`config.mk`:
```
export PLATFORM = ihp-sg13g2
export DESIGN_NAME = store_buffer
export DESIGN_NICKNAME = d
export VERILOG_FILES = /design/src/rtl/store_buffer.sv
export SDC_FILE = /design/constraint.sdc
export NUM_CORES = 1
export LEC_CHECK = 0
export BUFFER_PORTS_ARGS = -buffer_cell sg13g2_buf_4
export CORE_UTILIZATION = 60
export CTS_BUF_LIST = sg13g2_buf_16
export DETAILED_ROUTE_END_ITERATION = 6
export HOLD_SLACK_MARGIN = 0.02
export PLACE_DENSITY = 0.81
export SYNTH_ARGS = -nofsm -noshare
export SYNTH_HDL_FRONTEND = slang
export SYNTH_SLANG_ARGS = --single-unit
```
`constraint.sdc`:
```
create_clock -name clk -period 2.25 [get_ports clk]
set_input_delay 0.225 -clock clk [delete_from_list [all_inputs] [get_ports clk]]
set_output_delay 0.225 -clock clk [all_outputs]
set_load 0.005 [all_outputs]
```
`src/rtl/store_buffer.sv`:
```
// Posted-write store buffer between the core data port and data memory.
// Circular FIFO with valid/ready drain and youngest-match store-to-load forwarding.
module store_buffer #(
  parameter int DEPTH = 4,
  parameter int AW    = 32,
  parameter int DW    = 32
) (
  input  logic                         clk,
  input  logic                         reset,
  input  logic                         memwrite,
  input  logic [AW-1:0]                dataadr,
  input  logic [DW-1:0]                writedata,
  input  logic [AW-1:0]                readaddr,
  output logic                         fwd_hit,
  output logic [DW-1:0]                fwd_data,
  output logic                         stall,
  output logic                         mem_valid,
  output logic [AW-1:0]                mem_addr,
  output logic [DW-1:0]                mem_wdata,
  input  logic                         mem_ready,
  output logic                         empty,
  output logic [$clog2(DEPTH+1)-1:0]   count
);

  localparam int PW = $clog2(DEPTH);
  localparam int CW = $clog2(DEPTH+1);

  logic [AW-3:0]    adr_q [DEPTH];
  logic [DW-1:0]    dat_q [DEPTH];
  logic [DEPTH-1:0] vld_q, vld_d;
  logic [PW-1:0]    wr_q, wr_d;
  logic [PW-1:0]    rd_q, rd_d;
  logic [CW-1:0]    cnt_q, cnt_d;
  logic             full, enq, deq;
  logic [PW-1:0]    idx;

  assign full      = (cnt_q == CW'(DEPTH));
  assign empty     = (cnt_q == '0);
  assign count     = cnt_q;
  assign mem_valid = ~empty;
  assign stall     = memwrite & full;
  assign enq       = memwrite & ~full;
  assign deq       = mem_valid & mem_ready;
  assign mem_addr  = {adr_q[rd_q], 2'b00};
  assign mem_wdata = dat_q[rd_q];

  always_comb begin
    vld_d = vld_q;
    wr_d  = wr_q;
    rd_d  = rd_q;
    cnt_d = cnt_q;
    if (deq) begin
      vld_d[rd_q] = 1'b0;
      rd_d        = rd_q + PW'(1);
    end
    if (enq) begin
      vld_d[wr_q] = 1'b1;
      wr_d        = wr_q + PW'(1);
    end
    unique case ({enq, deq})
      2'b10:   cnt_d = cnt_q + CW'(1);
      2'b01:   cnt_d = cnt_q - CW'(1);
      default: cnt_d = cnt_q;
    endcase
  end

  // Walk oldest to youngest so the youngest match overwrites earlier ones.
  always_comb begin
    fwd_hit  = 1'b0;
    fwd_data = '0;
    idx      = '0;
    for (int k = DEPTH; k >= 1; k--) begin
      idx = wr_q - PW'(k);
      if (vld_q[idx] && (adr_q[idx] == readaddr[AW-1:2])) begin
        fwd_hit  = 1'b1;
        fwd_data = dat_q[idx];
      end
    end
  end

  always_ff @(posedge clk or negedge reset) begin
    if (!reset) begin
      wr_q  <= '0;
      rd_q  <= '0;
      cnt_q <= '0;
      vld_q <= '0;
      for (int i = 0; i < DEPTH; i++) begin
        adr_q[i] <= '0;
        dat_q[i] <= '0;
      end
    end else begin
      wr_q  <= wr_d;
      rd_q  <= rd_d;
      cnt_q <= cnt_d;
      vld_q <= vld_d;
      if (enq) begin
        adr_q[wr_q] <= dataadr[AW-1:2];
        dat_q[wr_q] <= writedata;
      end
    end
  end

endmodule
```
# Word-level counts from Yosys, hierarchy flattened
# Cells that the tools add are included.
# Widths: inputs -> output; s select.
[op_classes]
order_cmp = 13
n_shift = 0
div = 0
n_eq_ne = 7
reduce_logical = 9
mux = 59
bitwise = 13
addsub = 7
multipliers = 0
[ops]
columns = ["cell", "n"]
rows = [
  ["$mux 32", 15],
  ["$mux 30", 11],
  ["$bmux 32 s2", 5],
  ["$bmux 30 s2", 5],
  ["$bwmux 128", 1],
  ["$bwmux 120", 1],
  ["$eq 30x30->1", 4],
  ["$demux 32 s2", 1],
  ["$demux 30 s2", 1],
  ["$ge 3x3->1 const B", 5],
  ["$lt 2x3->1 const B", 5],
  ["$not 2->3", 5],
  ["$mux 1", 10],
  ["$bmux 1 s2", 4],
  ["$mux 4", 2],
  ["$logic_and 1x1->1", 7],
  ["$pmux 3 s2", 1],
  ["$add 2x1->2 const B", 2],
  ["$and 4x4->4", 1],
  ["$demux 1 s2", 2],
  ["$ge 2x1->1 const B", 2],
  ["$not 4->4", 1],
  ["$or 4x4->4", 1],
  ["$sub 2x2->2 const B", 2],
  ["other kinds (11)", 14],
]
[word_totals]
inputBits = 100
wordCells = 120
latchBits = 0
register_bits = 259
ram_bits = 0
mem_bits_ro = 0
mem_count = 0
out_inout_bits = 103

# Longest topological paths before layout
# Gate-level depths: netlist (run 1).
[logic_depth]
word_depth = 10
mapped_depth = 15
mapped_depth_nobuf = 9

# Worst setup path before layout (run 1)
# Ideal clock, no wire load.
[synth_timing]
kind = "reg2out"
startpoint = "register wr_q[1]"
endpoint = "output port fwd_data[30]"
path_stages_with_launch = 13
arrival_ns = 1.842
path_buffers = 4
t_required_ns = 2.025
setup_slack_ns = 0.183
cell_sequence = "dfrbpq_1 buf_16 buf_16 buf_16 mux2_2 mux2_1 xnor2_1 nor4_2 nand4_1 nor4_2 buf_4 mux4_1 nor2_1"
[synth_via]
elab_chain_cells = 10
word_cells_on_any_way = 51
cone_classes = "add/sub: 3; eq/ne: 4; mux: 36; bitwise: 4; reduce/logical: 4"
[synth_rtl]
columns = ["element", "line", "rtl"]
rows = [
  ["from (decl)", "31", "logic [PW-1:0] wr_q, wr_d;"],
  ["from (signal assigned)", "92", "wr_q <= wr_d;"],
  ["$sub 2x2->2 or $not 2->3 (tied branches)", "73, 74, 76", ""],
  ["$not 2->3 (implied by the code) or $bmux 30 s2 (tied branches)", "74, 76", ""],
  ["$bmux 30 s2 or $mux 30 (tied branches)", "74", "if (vld_q[idx] && (adr_q[idx] == readaddr[AW-1:2])) begin"],
  ["$mux 30 (implied by the code)", "74", ""],
  ["$mux 30 (implied by the code) or $eq 30x30->1 (tied branches)", "74", ""],
  ["$eq 30x30->1 or $logic_and 1x1->1 (tied branches)", "74", ""],
  ["$logic_and 1x1->1 or $mux 32 (tied branches)", "74", ""],
  ["$mux 32 (2 in a row)", "74", ""],
  ["$mux 32 (*)", "74", ""],
  ["to (decl)", "15", "output logic [DW-1:0] fwd_data,"],
]
# Mark *: on every way between the ends. The rest lies on a longest branch, timed or not. The select of a mux whose other input is x is not followed.

# Worst setup path after layout (run 1)
[layout_timing]
startpoint = "register wr_q[1]"
endpoint = "output port fwd_data[11]"
# The elaborated chain is that of the path after synthesis.

==> reports/summary.txt, run 1 <==
Yosys cell types: 35
Slew @ Worst Pin: 441 ps
fmax: 364 MHz
FF-to-FF setup slack: 400 ps
Synth top area share: 0.355
R2R cell count: 7
WL Metal2: 42,700 um
CTS root buffer: buf_16
power density cells: 752 nW/um2
most frequent cells in the layout: mux2_1 (517), buf_1 (318), dfrbpq_1 (258)
initial antenna violation count: 0
Die W: 279 um
Metal3 wire len: 37,100 um
DRT iter0 DRCs: 1,502
Hold Path Depth: 2
die area: 77,900 um2
Detailed Routing Iterations Pass 1: 5
synthesized area: 35,800 um2
n_diodes: 0
RSZ-0062 raised after global routing: true
pin count of the biggest net entering global routing: 9
Post-Layout Cell Count: 2,339
hold slack: 159 ps
Vias per Instance: 7.21
crit path DAT: 2520 ps
vias in the first global route: 17,000
site row count: 64
Final min period: 2750 ps
register area share after synthesis: 0.355
Worst-Skew Late Latency: 270 ps
CTS sink count: 259
worst hold-check path type: in -> reg
Area contributors post-synth: dfrbpq_1 (35%), mux2_1 (26%), mux4_1 (10%)
clock transition at the registers of the reported paths: 20 ps
synth warn: 1
synthesis-to-finish area growth: 22.0%
Post-Route Skew: 9.11 ps
TAP cells: 0
slew margin rel.: 0.824
Syn Inst Count: 1,860
max-fanout violation count: 0
DR vias: 16,900
post-route ant nets: 0
WS Path Type: reg -> out
Worst Setup Start Kind: register
Initial Util: 0.606
final setup vio count: 33
DP Cell Count: 2,260
Final Hold Viols: 0
setup TNS: -15,240 ps
Core Util, Final: 0.739
Critical Path Fanout Max: 8
Tcrit/Tclk final: 1.22
WL per Instance: 37.0 um
mean area per synthesized cell: 19.2 um2
status: complete, but fails checks
die height: 279 um
failing checks: setup timing
cts hold-fix bufs: 0
IO Count: 203
DR WL Metal4: 6320 um
maximum vdd ir drop: 10,800 uV
P_leak: 1380 nW
share of layout cells above drive strength 1: 0.185
floorplan core area: 59,000 um2
Global Route Usage Sum: 0.141
CTS buffer count: 42
flops & latches, synth: 259
final WL: 86,500 um
GR Overflow Total: 0
nets@finish: 2,433
drt drc: 0
crit end category: output pin
leading cell type in the layout, fill and taps excluded: mux2_1
post-DP HPWL: 66,600 um
first-pass GRT wire length: 128,000 um
CTS tree: done
worst setup margin: -495 ps
maxcap violations: 0
GP Congestion: 0.602
Port Buffers: 196
maximum clock path buffer count: 3
Yosys top cell by area: dfrbpq_1
max-slew violations: 0
CTS H-tree depth: 3
WP data required: 2030 ps
## per-layer routing
layer   track usage  vias to the layer above  share of wire
Metal5     0.000357                        -         0.0042
Metal4      0.00984                       46          0.073
Metal3        0.218                      915           0.43
Metal2        0.347                     7903           0.49
Metal1            -                     8010              -
## path summary, 6_finish.rpt
path / from / to
setup / recovery: wr_q[1]$_DFFE_PN0P_ / fwd_data[11]
hold / removal: dataadr[22] / adr_q[80]$_DFFE_PN0P_
setup reg to reg: count[0]$_DFFE_PN0P_ / adr_q[97]$_DFFE_PN0P_
hold reg to reg: count[1]$_DFFE_PN0P_ / count[1]$_DFFE_PN0P_
max in group asynchronous: reset / adr_q[47]$_DFFE_PN0P_
min in group asynchronous: reset / dat_q[70]$_DFFE_PN0P_
## registers in the layout (all words and copies together), names as in the netlist
register and cells:
dat_q 128, vld_q 4, count 3, rd_q 2
wr_q 2, adr_q 120
## cells in the mapped netlist, drive strengths merged
master,number
nand3,29
or2,13
and4,5
or3,3
nor2b,41
dfrbpq,259
nand2,60
nand3b,4
inv,40
buf,193
tielo,1
or4,6
nor4,20
nand4,16
xnor2,87
mux4,95
a22oi,19
mux2,520
nor3,14
a21o,7
a21oi,89
nand2b,16
nor2,116
and3,4
and2,87
xor2,12
o21ai,58
a221oi,46
## metrics by stage
step           power [mW]  instance area, um2  setup slack, ps
6_report             32.8               43600             -495
5_1_grt              34.2               43600             -641
4_1_cts              32.3               43100             -479
3_5_place_dp         27.2               40100             -392
3_3_place_gp         26.7               40100             -317
2_1_floorplan        22.0               35800              183
## critical path, cell delays in order, from the launching register on
cell      delay (ps)
dfrbpq_2         200
buf_8            110
buf_16            90
buf_1             80
mux2_1           170
xnor2_1          170
mux2_1           200
nor4_2           170
nand4_1          140
nor4_2           110
buf_2            150
a21o_1           140
buf_8            130
buf_16            90
a221oi_1          50
a21oi_2          150
buf_8            110
## kinds of logic (layout without fill, tap and decap cells)
logic type	count (synthesis)	in the layout	share of synthesized area
compound gates	219	219	0.0642
xor+xnor	99	99	0.0402
buf+inv	233	711	0.0685
flops	259	259	0.355
mux	615	615	0.365
other cells	1	2	0.000203
simple gates	434	434	0.107
## timing repair
| item | CTS | global route |
|---|---|---|
| pin swaps | 33 | 29 |
| endpoints found under the setup margin | 33 | 33 |
| setup buffers | 22 | 8 |
| gates resized for setup | 73 | 67 |
## final cells by class
class,instances,area [um2]
clock buffers,50,2270
flip-flops and latches,259,12700
repair buffers,621,7510
multi-input cells,1367,20900
inverters,40,221
fillers,2338,15400
tie cells,2,14.5
## where the power goes
group	total (mW)	internal [mW]	switching [mW]
logic	16.9	9.67	7.23
registers	11.2	9.46	1.71
clock network	4.74	3.23	1.51
Power figures use the tool's default switching activity.
==> run 2: changes to the inputs <==
--- a/config.mk
+++ b/config.mk
@@ -6,11 +6,11 @@
 export NUM_CORES = 1
 export LEC_CHECK = 0
 export BUFFER_PORTS_ARGS = -buffer_cell sg13g2_buf_4
-export CORE_UTILIZATION = 60
+export CORE_UTILIZATION = 33
 export CTS_BUF_LIST = sg13g2_buf_16
 export DETAILED_ROUTE_END_ITERATION = 6
 export HOLD_SLACK_MARGIN = 0.02
-export PLACE_DENSITY = 0.81
+export PLACE_DENSITY = 0.48
 export SYNTH_ARGS = -nofsm -noshare
 export SYNTH_HDL_FRONTEND = slang
 export SYNTH_SLANG_ARGS = --single-unit
==> reports/summary.txt, run 2 (synthesis gave the netlist of run 1 again) <==
hold_sp: writedata[22]
status: complete, but fails checks
die area: 133,000 um2
Bufs and invs on worst path: 7
n_diodes: 0
WL per Instance: 40.1 um
Final min period: 3010 ps
TAP cells: 0
CTS tree: done
DR vias: 16,100
GRT Max-Usage Layer: Metal2
max-fanout violation count: 0
Initial Util: 0.334
share of layout cells above drive strength 1: 0.173
final setup vio count: 33
IO Count: 203
slew margin rel.: 0.859
GR Layer Usage Metal3: 0.166
leading cell type in the layout, fill and taps excluded: mux2_1
WL Metal2: 47,000 um
most frequent CP cell: buf_16
Worst Setup Start Kind: register
r2r startpoint: wr_q[1]$_DFFE_PN0P_
crit end category: output pin
Metal4 Resource Use GR: 0.00168
power density cells: 758 nW/um2
DRT iter0 DRCs: 894
CTS sink count: 259
Detailed Routing Iterations Pass 1: 4
synthesis-to-finish area growth: 22.9%
pin count of the biggest net entering global routing: 9
post-route ant nets: 0
critical path's top delay family: simple AND/OR/NAND/NOR gates
hold slack: 148 ps
DR WL Metal4: 2680 um
first-pass GRT wire length: 141,000 um
cts hold-fix bufs: 0
die height: 364 um
worst setup margin: -757 ps
drt drc: 0
Critical Path Fanout Max: 8
RSZ-0062 raised after global routing: true
clock transition at the registers of the reported paths: 30 ps
CTS buffer count: 42
max-slew violations: 0
Die W: 364 um
maxcap violations: 0
crit path DAT: 2780 ps
most frequent cells in the layout: mux2_1 (516), buf_1 (363), dfrbpq_1 (258)
number of flip-flops under the largest register name: 128
Largest Register: dat_q
GP Congestion: 0.534
Crit. Startpoint: wr_q[1]$_DFFE_PN0P_
post-DP HPWL: 78,900 um
site row count: 86
Global Route Usage Sum: 0.0941
CP max stage cell: nand4_1
Vias per Instance: 6.64
floorplan core area: 107,000 um2
P_leak: 4270 nW
nets@finish: 2,511
GR Layer Usage Metal2: 0.213
Final Hold Viols: 0
worst hold-check path type: in -> reg
maximum clock path buffer count: 3
initial antenna violation count: 0
Post-Route Skew: 6.56 ps
vias in the first global route: 17,500
Largest stage delay, worst path: 350 ps
Port Buffers: 196
Metal3 wire len: 47,200 um
CTS root buffer: buf_16
maximum vdd ir drop: 10,700 uV
final WL: 96,900 um
WP data required: 2030 ps
setup TNS: -23,970 ps
crit-path cells: buf_8 > buf_16 > buf_16 > buf_16 > mux2_2 > mux2_1 > xnor2_1 > nand4_1 > nor4_2 > and4_2 > nor2_2 > buf_8 > buf_16 > a221oi_1 > nor2_1 > buf_4
CTS H-tree depth: 3
Final Instance Area: 43,900 um2
GR Overflow Total: 0
fmax: 333 MHz
Slew @ Worst Pin: 353 ps
Worst-Skew Late Latency: 280 ps
WS Path Type: reg -> out
Top Registers: dat_q: 128 flops, adr_q: 120 flops, vld_q: 4 flops
Tcrit/Tclk final: 1.34
Post-DP Area: 40,900 um2
failing checks: setup timing
==> run 2: what timing repair did <==
action | in CTS | in global routing
gates cloned | 0 | 0
setup buffers | 19 | 0
pin swaps | 53 | 18
gates resized for setup | 60 | 7
endpoints found under the setup margin | 33 | 33
==> run 2: final cells by class <==
type / instances / area, um2
clock buffer: 50 / 2270
fill: 6463 / 63000
inverter: 40 / 225
timing repair buffer: 699 / 8020
sequential: 259 / 12700
multi-input combinational: 1367 / 20700
tie: 2 / 14.5
==> run 2: routing by layer <==
metal | vias to the layer above | share of wire
Metal5 | - | 0.00058
Metal4 | 4 | 0.028
Metal3 | 270 | 0.49
Metal2 | 7611 | 0.48
Metal1 | 8171 | -
==> run 2: path summary, 6_finish.rpt <==
check	slack, ps	cells past startpoint	endpoint
min in group asynchronous	400	2	dat_q[97]$_DFFE_PN0P_
max in group asynchronous	1270	4	dat_q[99]$_DFFE_PN0P_
worst max register to register	340	9	adr_q[79]$_DFFE_PN0P_
worst min-delay path	150	2	dat_q[86]$_DFFE_PN0P_
worst min register to register	340	1	dat_q[60]$_DFFE_PN0P_
worst max-delay path	-760	16	fwd_data[9]
==> run 2: report_power, final <==
| group | internal (mW) | switching [mW] | total (mW) |
|---|---|---|---|
| Clock | 3.23 | 1.55 | 4.78 |
| Sequential | 9.46 | 1.60 | 11.1 |
| Combinational | 9.97 | 7.50 | 17.5 |
| Total | 22.7 | 10.6 | 33.3 |
==> run 2: through the flow <==
step	worst slack, ps	total power [mW]	cells	utilization
2_1_floorplan	183	22.0	1861	-
3_3_place_gp	-697	28.1	2349	0.383
3_5_place_dp	-706	28.3	2349	0.383
4_1_cts	-766	33.4	2417	0.411
5_1_grt	-919	35.1	2417	0.411
6_report	-757	33.3	2417	0.411
==> run 3: changes to the inputs <==
--- a/config.mk
+++ b/config.mk
@@ -6,6 +6,7 @@
 export NUM_CORES = 1
 export LEC_CHECK = 0
 export BUFFER_PORTS_ARGS = -buffer_cell sg13g2_buf_4
+export CORE_ASPECT_RATIO = 1.75
 export CORE_UTILIZATION = 33
 export CTS_BUF_LIST = sg13g2_buf_16
 export DETAILED_ROUTE_END_ITERATION = 6
==> reports/summary.txt, run 3 (synthesis gave the netlist of run 1 again) <==
failing checks: setup timing
most frequent cells in the layout: mux2_1 (517), buf_1 (378), dfrbpq_1 (258)
Logic pwr share: 0.530
WP data required: 2030 ps
Final Power: 33.6 mW
Post-Route Skew: 9.15 ps
crit end category: output pin
CTS tree: done
max-fanout violation count: 0
Port Buffers: 196
status: complete, but fails checks
Switch Pwr: 11.0 mW
share of layout cells above drive strength 1: 0.174
worst reg2reg path endpoint: adr_q[0]$_DFFE_PN0P_
hold slack: 145 ps
R2R cell count: 7
first-pass GRT wire length: 146,000 um
Final Instance Area: 43,800 um2
initial antenna violation count: 0
drt drc: 0
GP Congestion: 0.606
Global Route Usage Sum: 0.0989
DR WL Metal4: 7640 um
WL Metal2: 56,400 um
Largest Register: dat_q
hold_sp: writedata[0]
Hold Path Depth: 2
P_leak: 4280 nW
maximum vdd ir drop: 11,200 uV
Post-Layout Cell Count: 2,449
IO Count: 203
vias in the first global route: 17,100
leading cell type in the layout, fill and taps excluded: mux2_1
Top Registers: dat_q: 128 flops, adr_q: 120 flops, vld_q: 4 flops
Vias per Instance: 6.86
CTS sink count: 259
Critical Path Fanout Max: 8
post-route ant nets: 0
Worst-Skew Late Latency: 280 ps
CTS root buffer: buf_16
n_diodes: 0
synthesis-to-finish area growth: 22.6%
Die W: 284 um
nets@finish: 2,543
maxcap violations: 0
Final Hold Viols: 0
P_int: 22.6 mW
slew margin rel.: 0.812
CTS buffer count: 42
DR vias: 16,800
die height: 470 um
die area: 134,000 um2
sequential fraction of design power: 0.328
FF-to-FF setup slack: 440 ps
Slew @ Worst Pin: 471 ps
Post-DP Area: 41,200 um2
DP Cell Count: 2,385
floorplan core area: 107,000 um2
power density cells: 766 nW/um2
max-slew violations: 0
Detailed Routing Iterations Pass 1: 5
clock transition at the registers of the reported paths: 30 ps
number of flip-flops under the largest register name: 128
pin count of the biggest net entering global routing: 9
DRT iter0 DRCs: 1,418
fmax: 318 MHz
r2r startpoint: wr_q[0]$_DFFE_PN0P_
final WL: 102,000 um
GR Overflow Total: 0
cts hold-fix bufs: 0
worst hold-check path type: in -> reg
Tcrit/Tclk final: 1.40
final setup vio count: 33
CTS H-tree depth: 3
WL per Instance: 41.8 um
crit path DAT: 2910 ps
site row count: 114
switching portion of total power: 0.327
worst setup margin: -890 ps
Hold EP: dat_q[96]$_DFFE_PN0P_
TAP cells: 0
clock share of power: 0.143
post-DP HPWL: 84,400 um
Metal3 wire len: 38,100 um
filler instances: 6,495
RSZ-0062 raised after global routing: true
Initial Util: 0.334
maximum clock path buffer count: 3
Final min period: 3140 ps
WS Path Type: reg -> out
Worst Setup Start Kind: register
==> run 3: changes by cell type in the layout (fill, tap and decap cells not counted), moves of 3 or more <==
cell	previous run	this run
buf_1	363	378
buf_16	63	56
buf_2	56	84
buf_8	45	40
nor2_1	102	106
nor2_2	14	10
nor4_1	14	17
nor4_2	6	3
==> run 3: repair_timing <==
| action | 4_1_cts | 5_1_grt |
|---|---|---|
| pin swaps | 41 | 22 |
| resized for setup | 25 | 12 |
| setup buffers | 12 | 2 |
| endpoints found under the setup margin | 33 | 33 |
| endpoints found under the hold margin | 0 | 0 |
==> run 3: cell type report <==
class,instances,area (um2),area share
Inverter,40,227,0.00518
Multi-Input combinational cell,1367,20700,0.471
Timing Repair Buffer,731,7960,0.182
Sequential cell,259,12700,0.290
Clock buffer,50,2270,0.0518
Tie cell,2,14.5,0.000331
==> run 3: how the worst max path moves through the flow <==
stage	from	to	cells past startpoint
after floorplan	wr_q[1]$_DFFE_PN0P_	fwd_data[30]	12
after global placement	wr_q[1]$_DFFE_PN0P_	fwd_data[1]	15
after detailed placement	wr_q[1]$_DFFE_PN0P_	fwd_data[1]	15
after CTS	wr_q[1]$_DFFE_PN0P_	fwd_data[1]	16
after global routing	wr_q[1]$_DFFE_PN0P_	fwd_data[6]	17
final	wr_q[1]$_DFFE_PN0P_	fwd_data[5]	17
==> run 3: critical path: stages, from the launching register on <==
cell	delay (ps)
dfrbpq_2	190
buf_8	80
buf_16	70
buf_16	60
mux2_1	160
mux2_1	130
xnor2_1	260
nand4_1	490
nor4_1	210
buf_2	140
and4_2	210
nor2_2	50
buf_8	100
buf_8	80
buf_1	80
a221oi_1	140
nor2_1	60
buf_4	80
==> run 3: power groups by stage <==
stage | sequential [mW] | combinational, mW | clock, mW
2_1_floorplan | 10.4 | 11.7 | 0
3_3_place_gp | 11.0 | 17.6 | 0
3_5_place_dp | 11.0 | 17.7 | 0
4_1_cts | 11.0 | 17.9 | 4.83
5_1_grt | 11.3 | 19.1 | 5.01
6_report | 11.0 | 17.8 | 4.79
==> run 3: metrics by stage <==
| stage | util | setup slack [ps] | TNS [ps] |
|---|---|---|---|
| floorplan | - | 183 | 0 |
| global placement | 0.385 | -856 | -26170 |
| detailed placement | 0.385 | -805 | -24970 |
| CTS | 0.409 | -1010 | -31760 |
| global route | 0.410 | -1170 | -37020 |
| finish | 0.410 | -890 | -27750 |
==> run 3: metal layers <==
layer   vias up  part of all wire  track usage
Metal1     8229                 -            -
Metal2     7916              0.55        0.266
Metal3      625              0.37        0.131
Metal4       18             0.075       0.0137
Metal5        -           0.00088            0
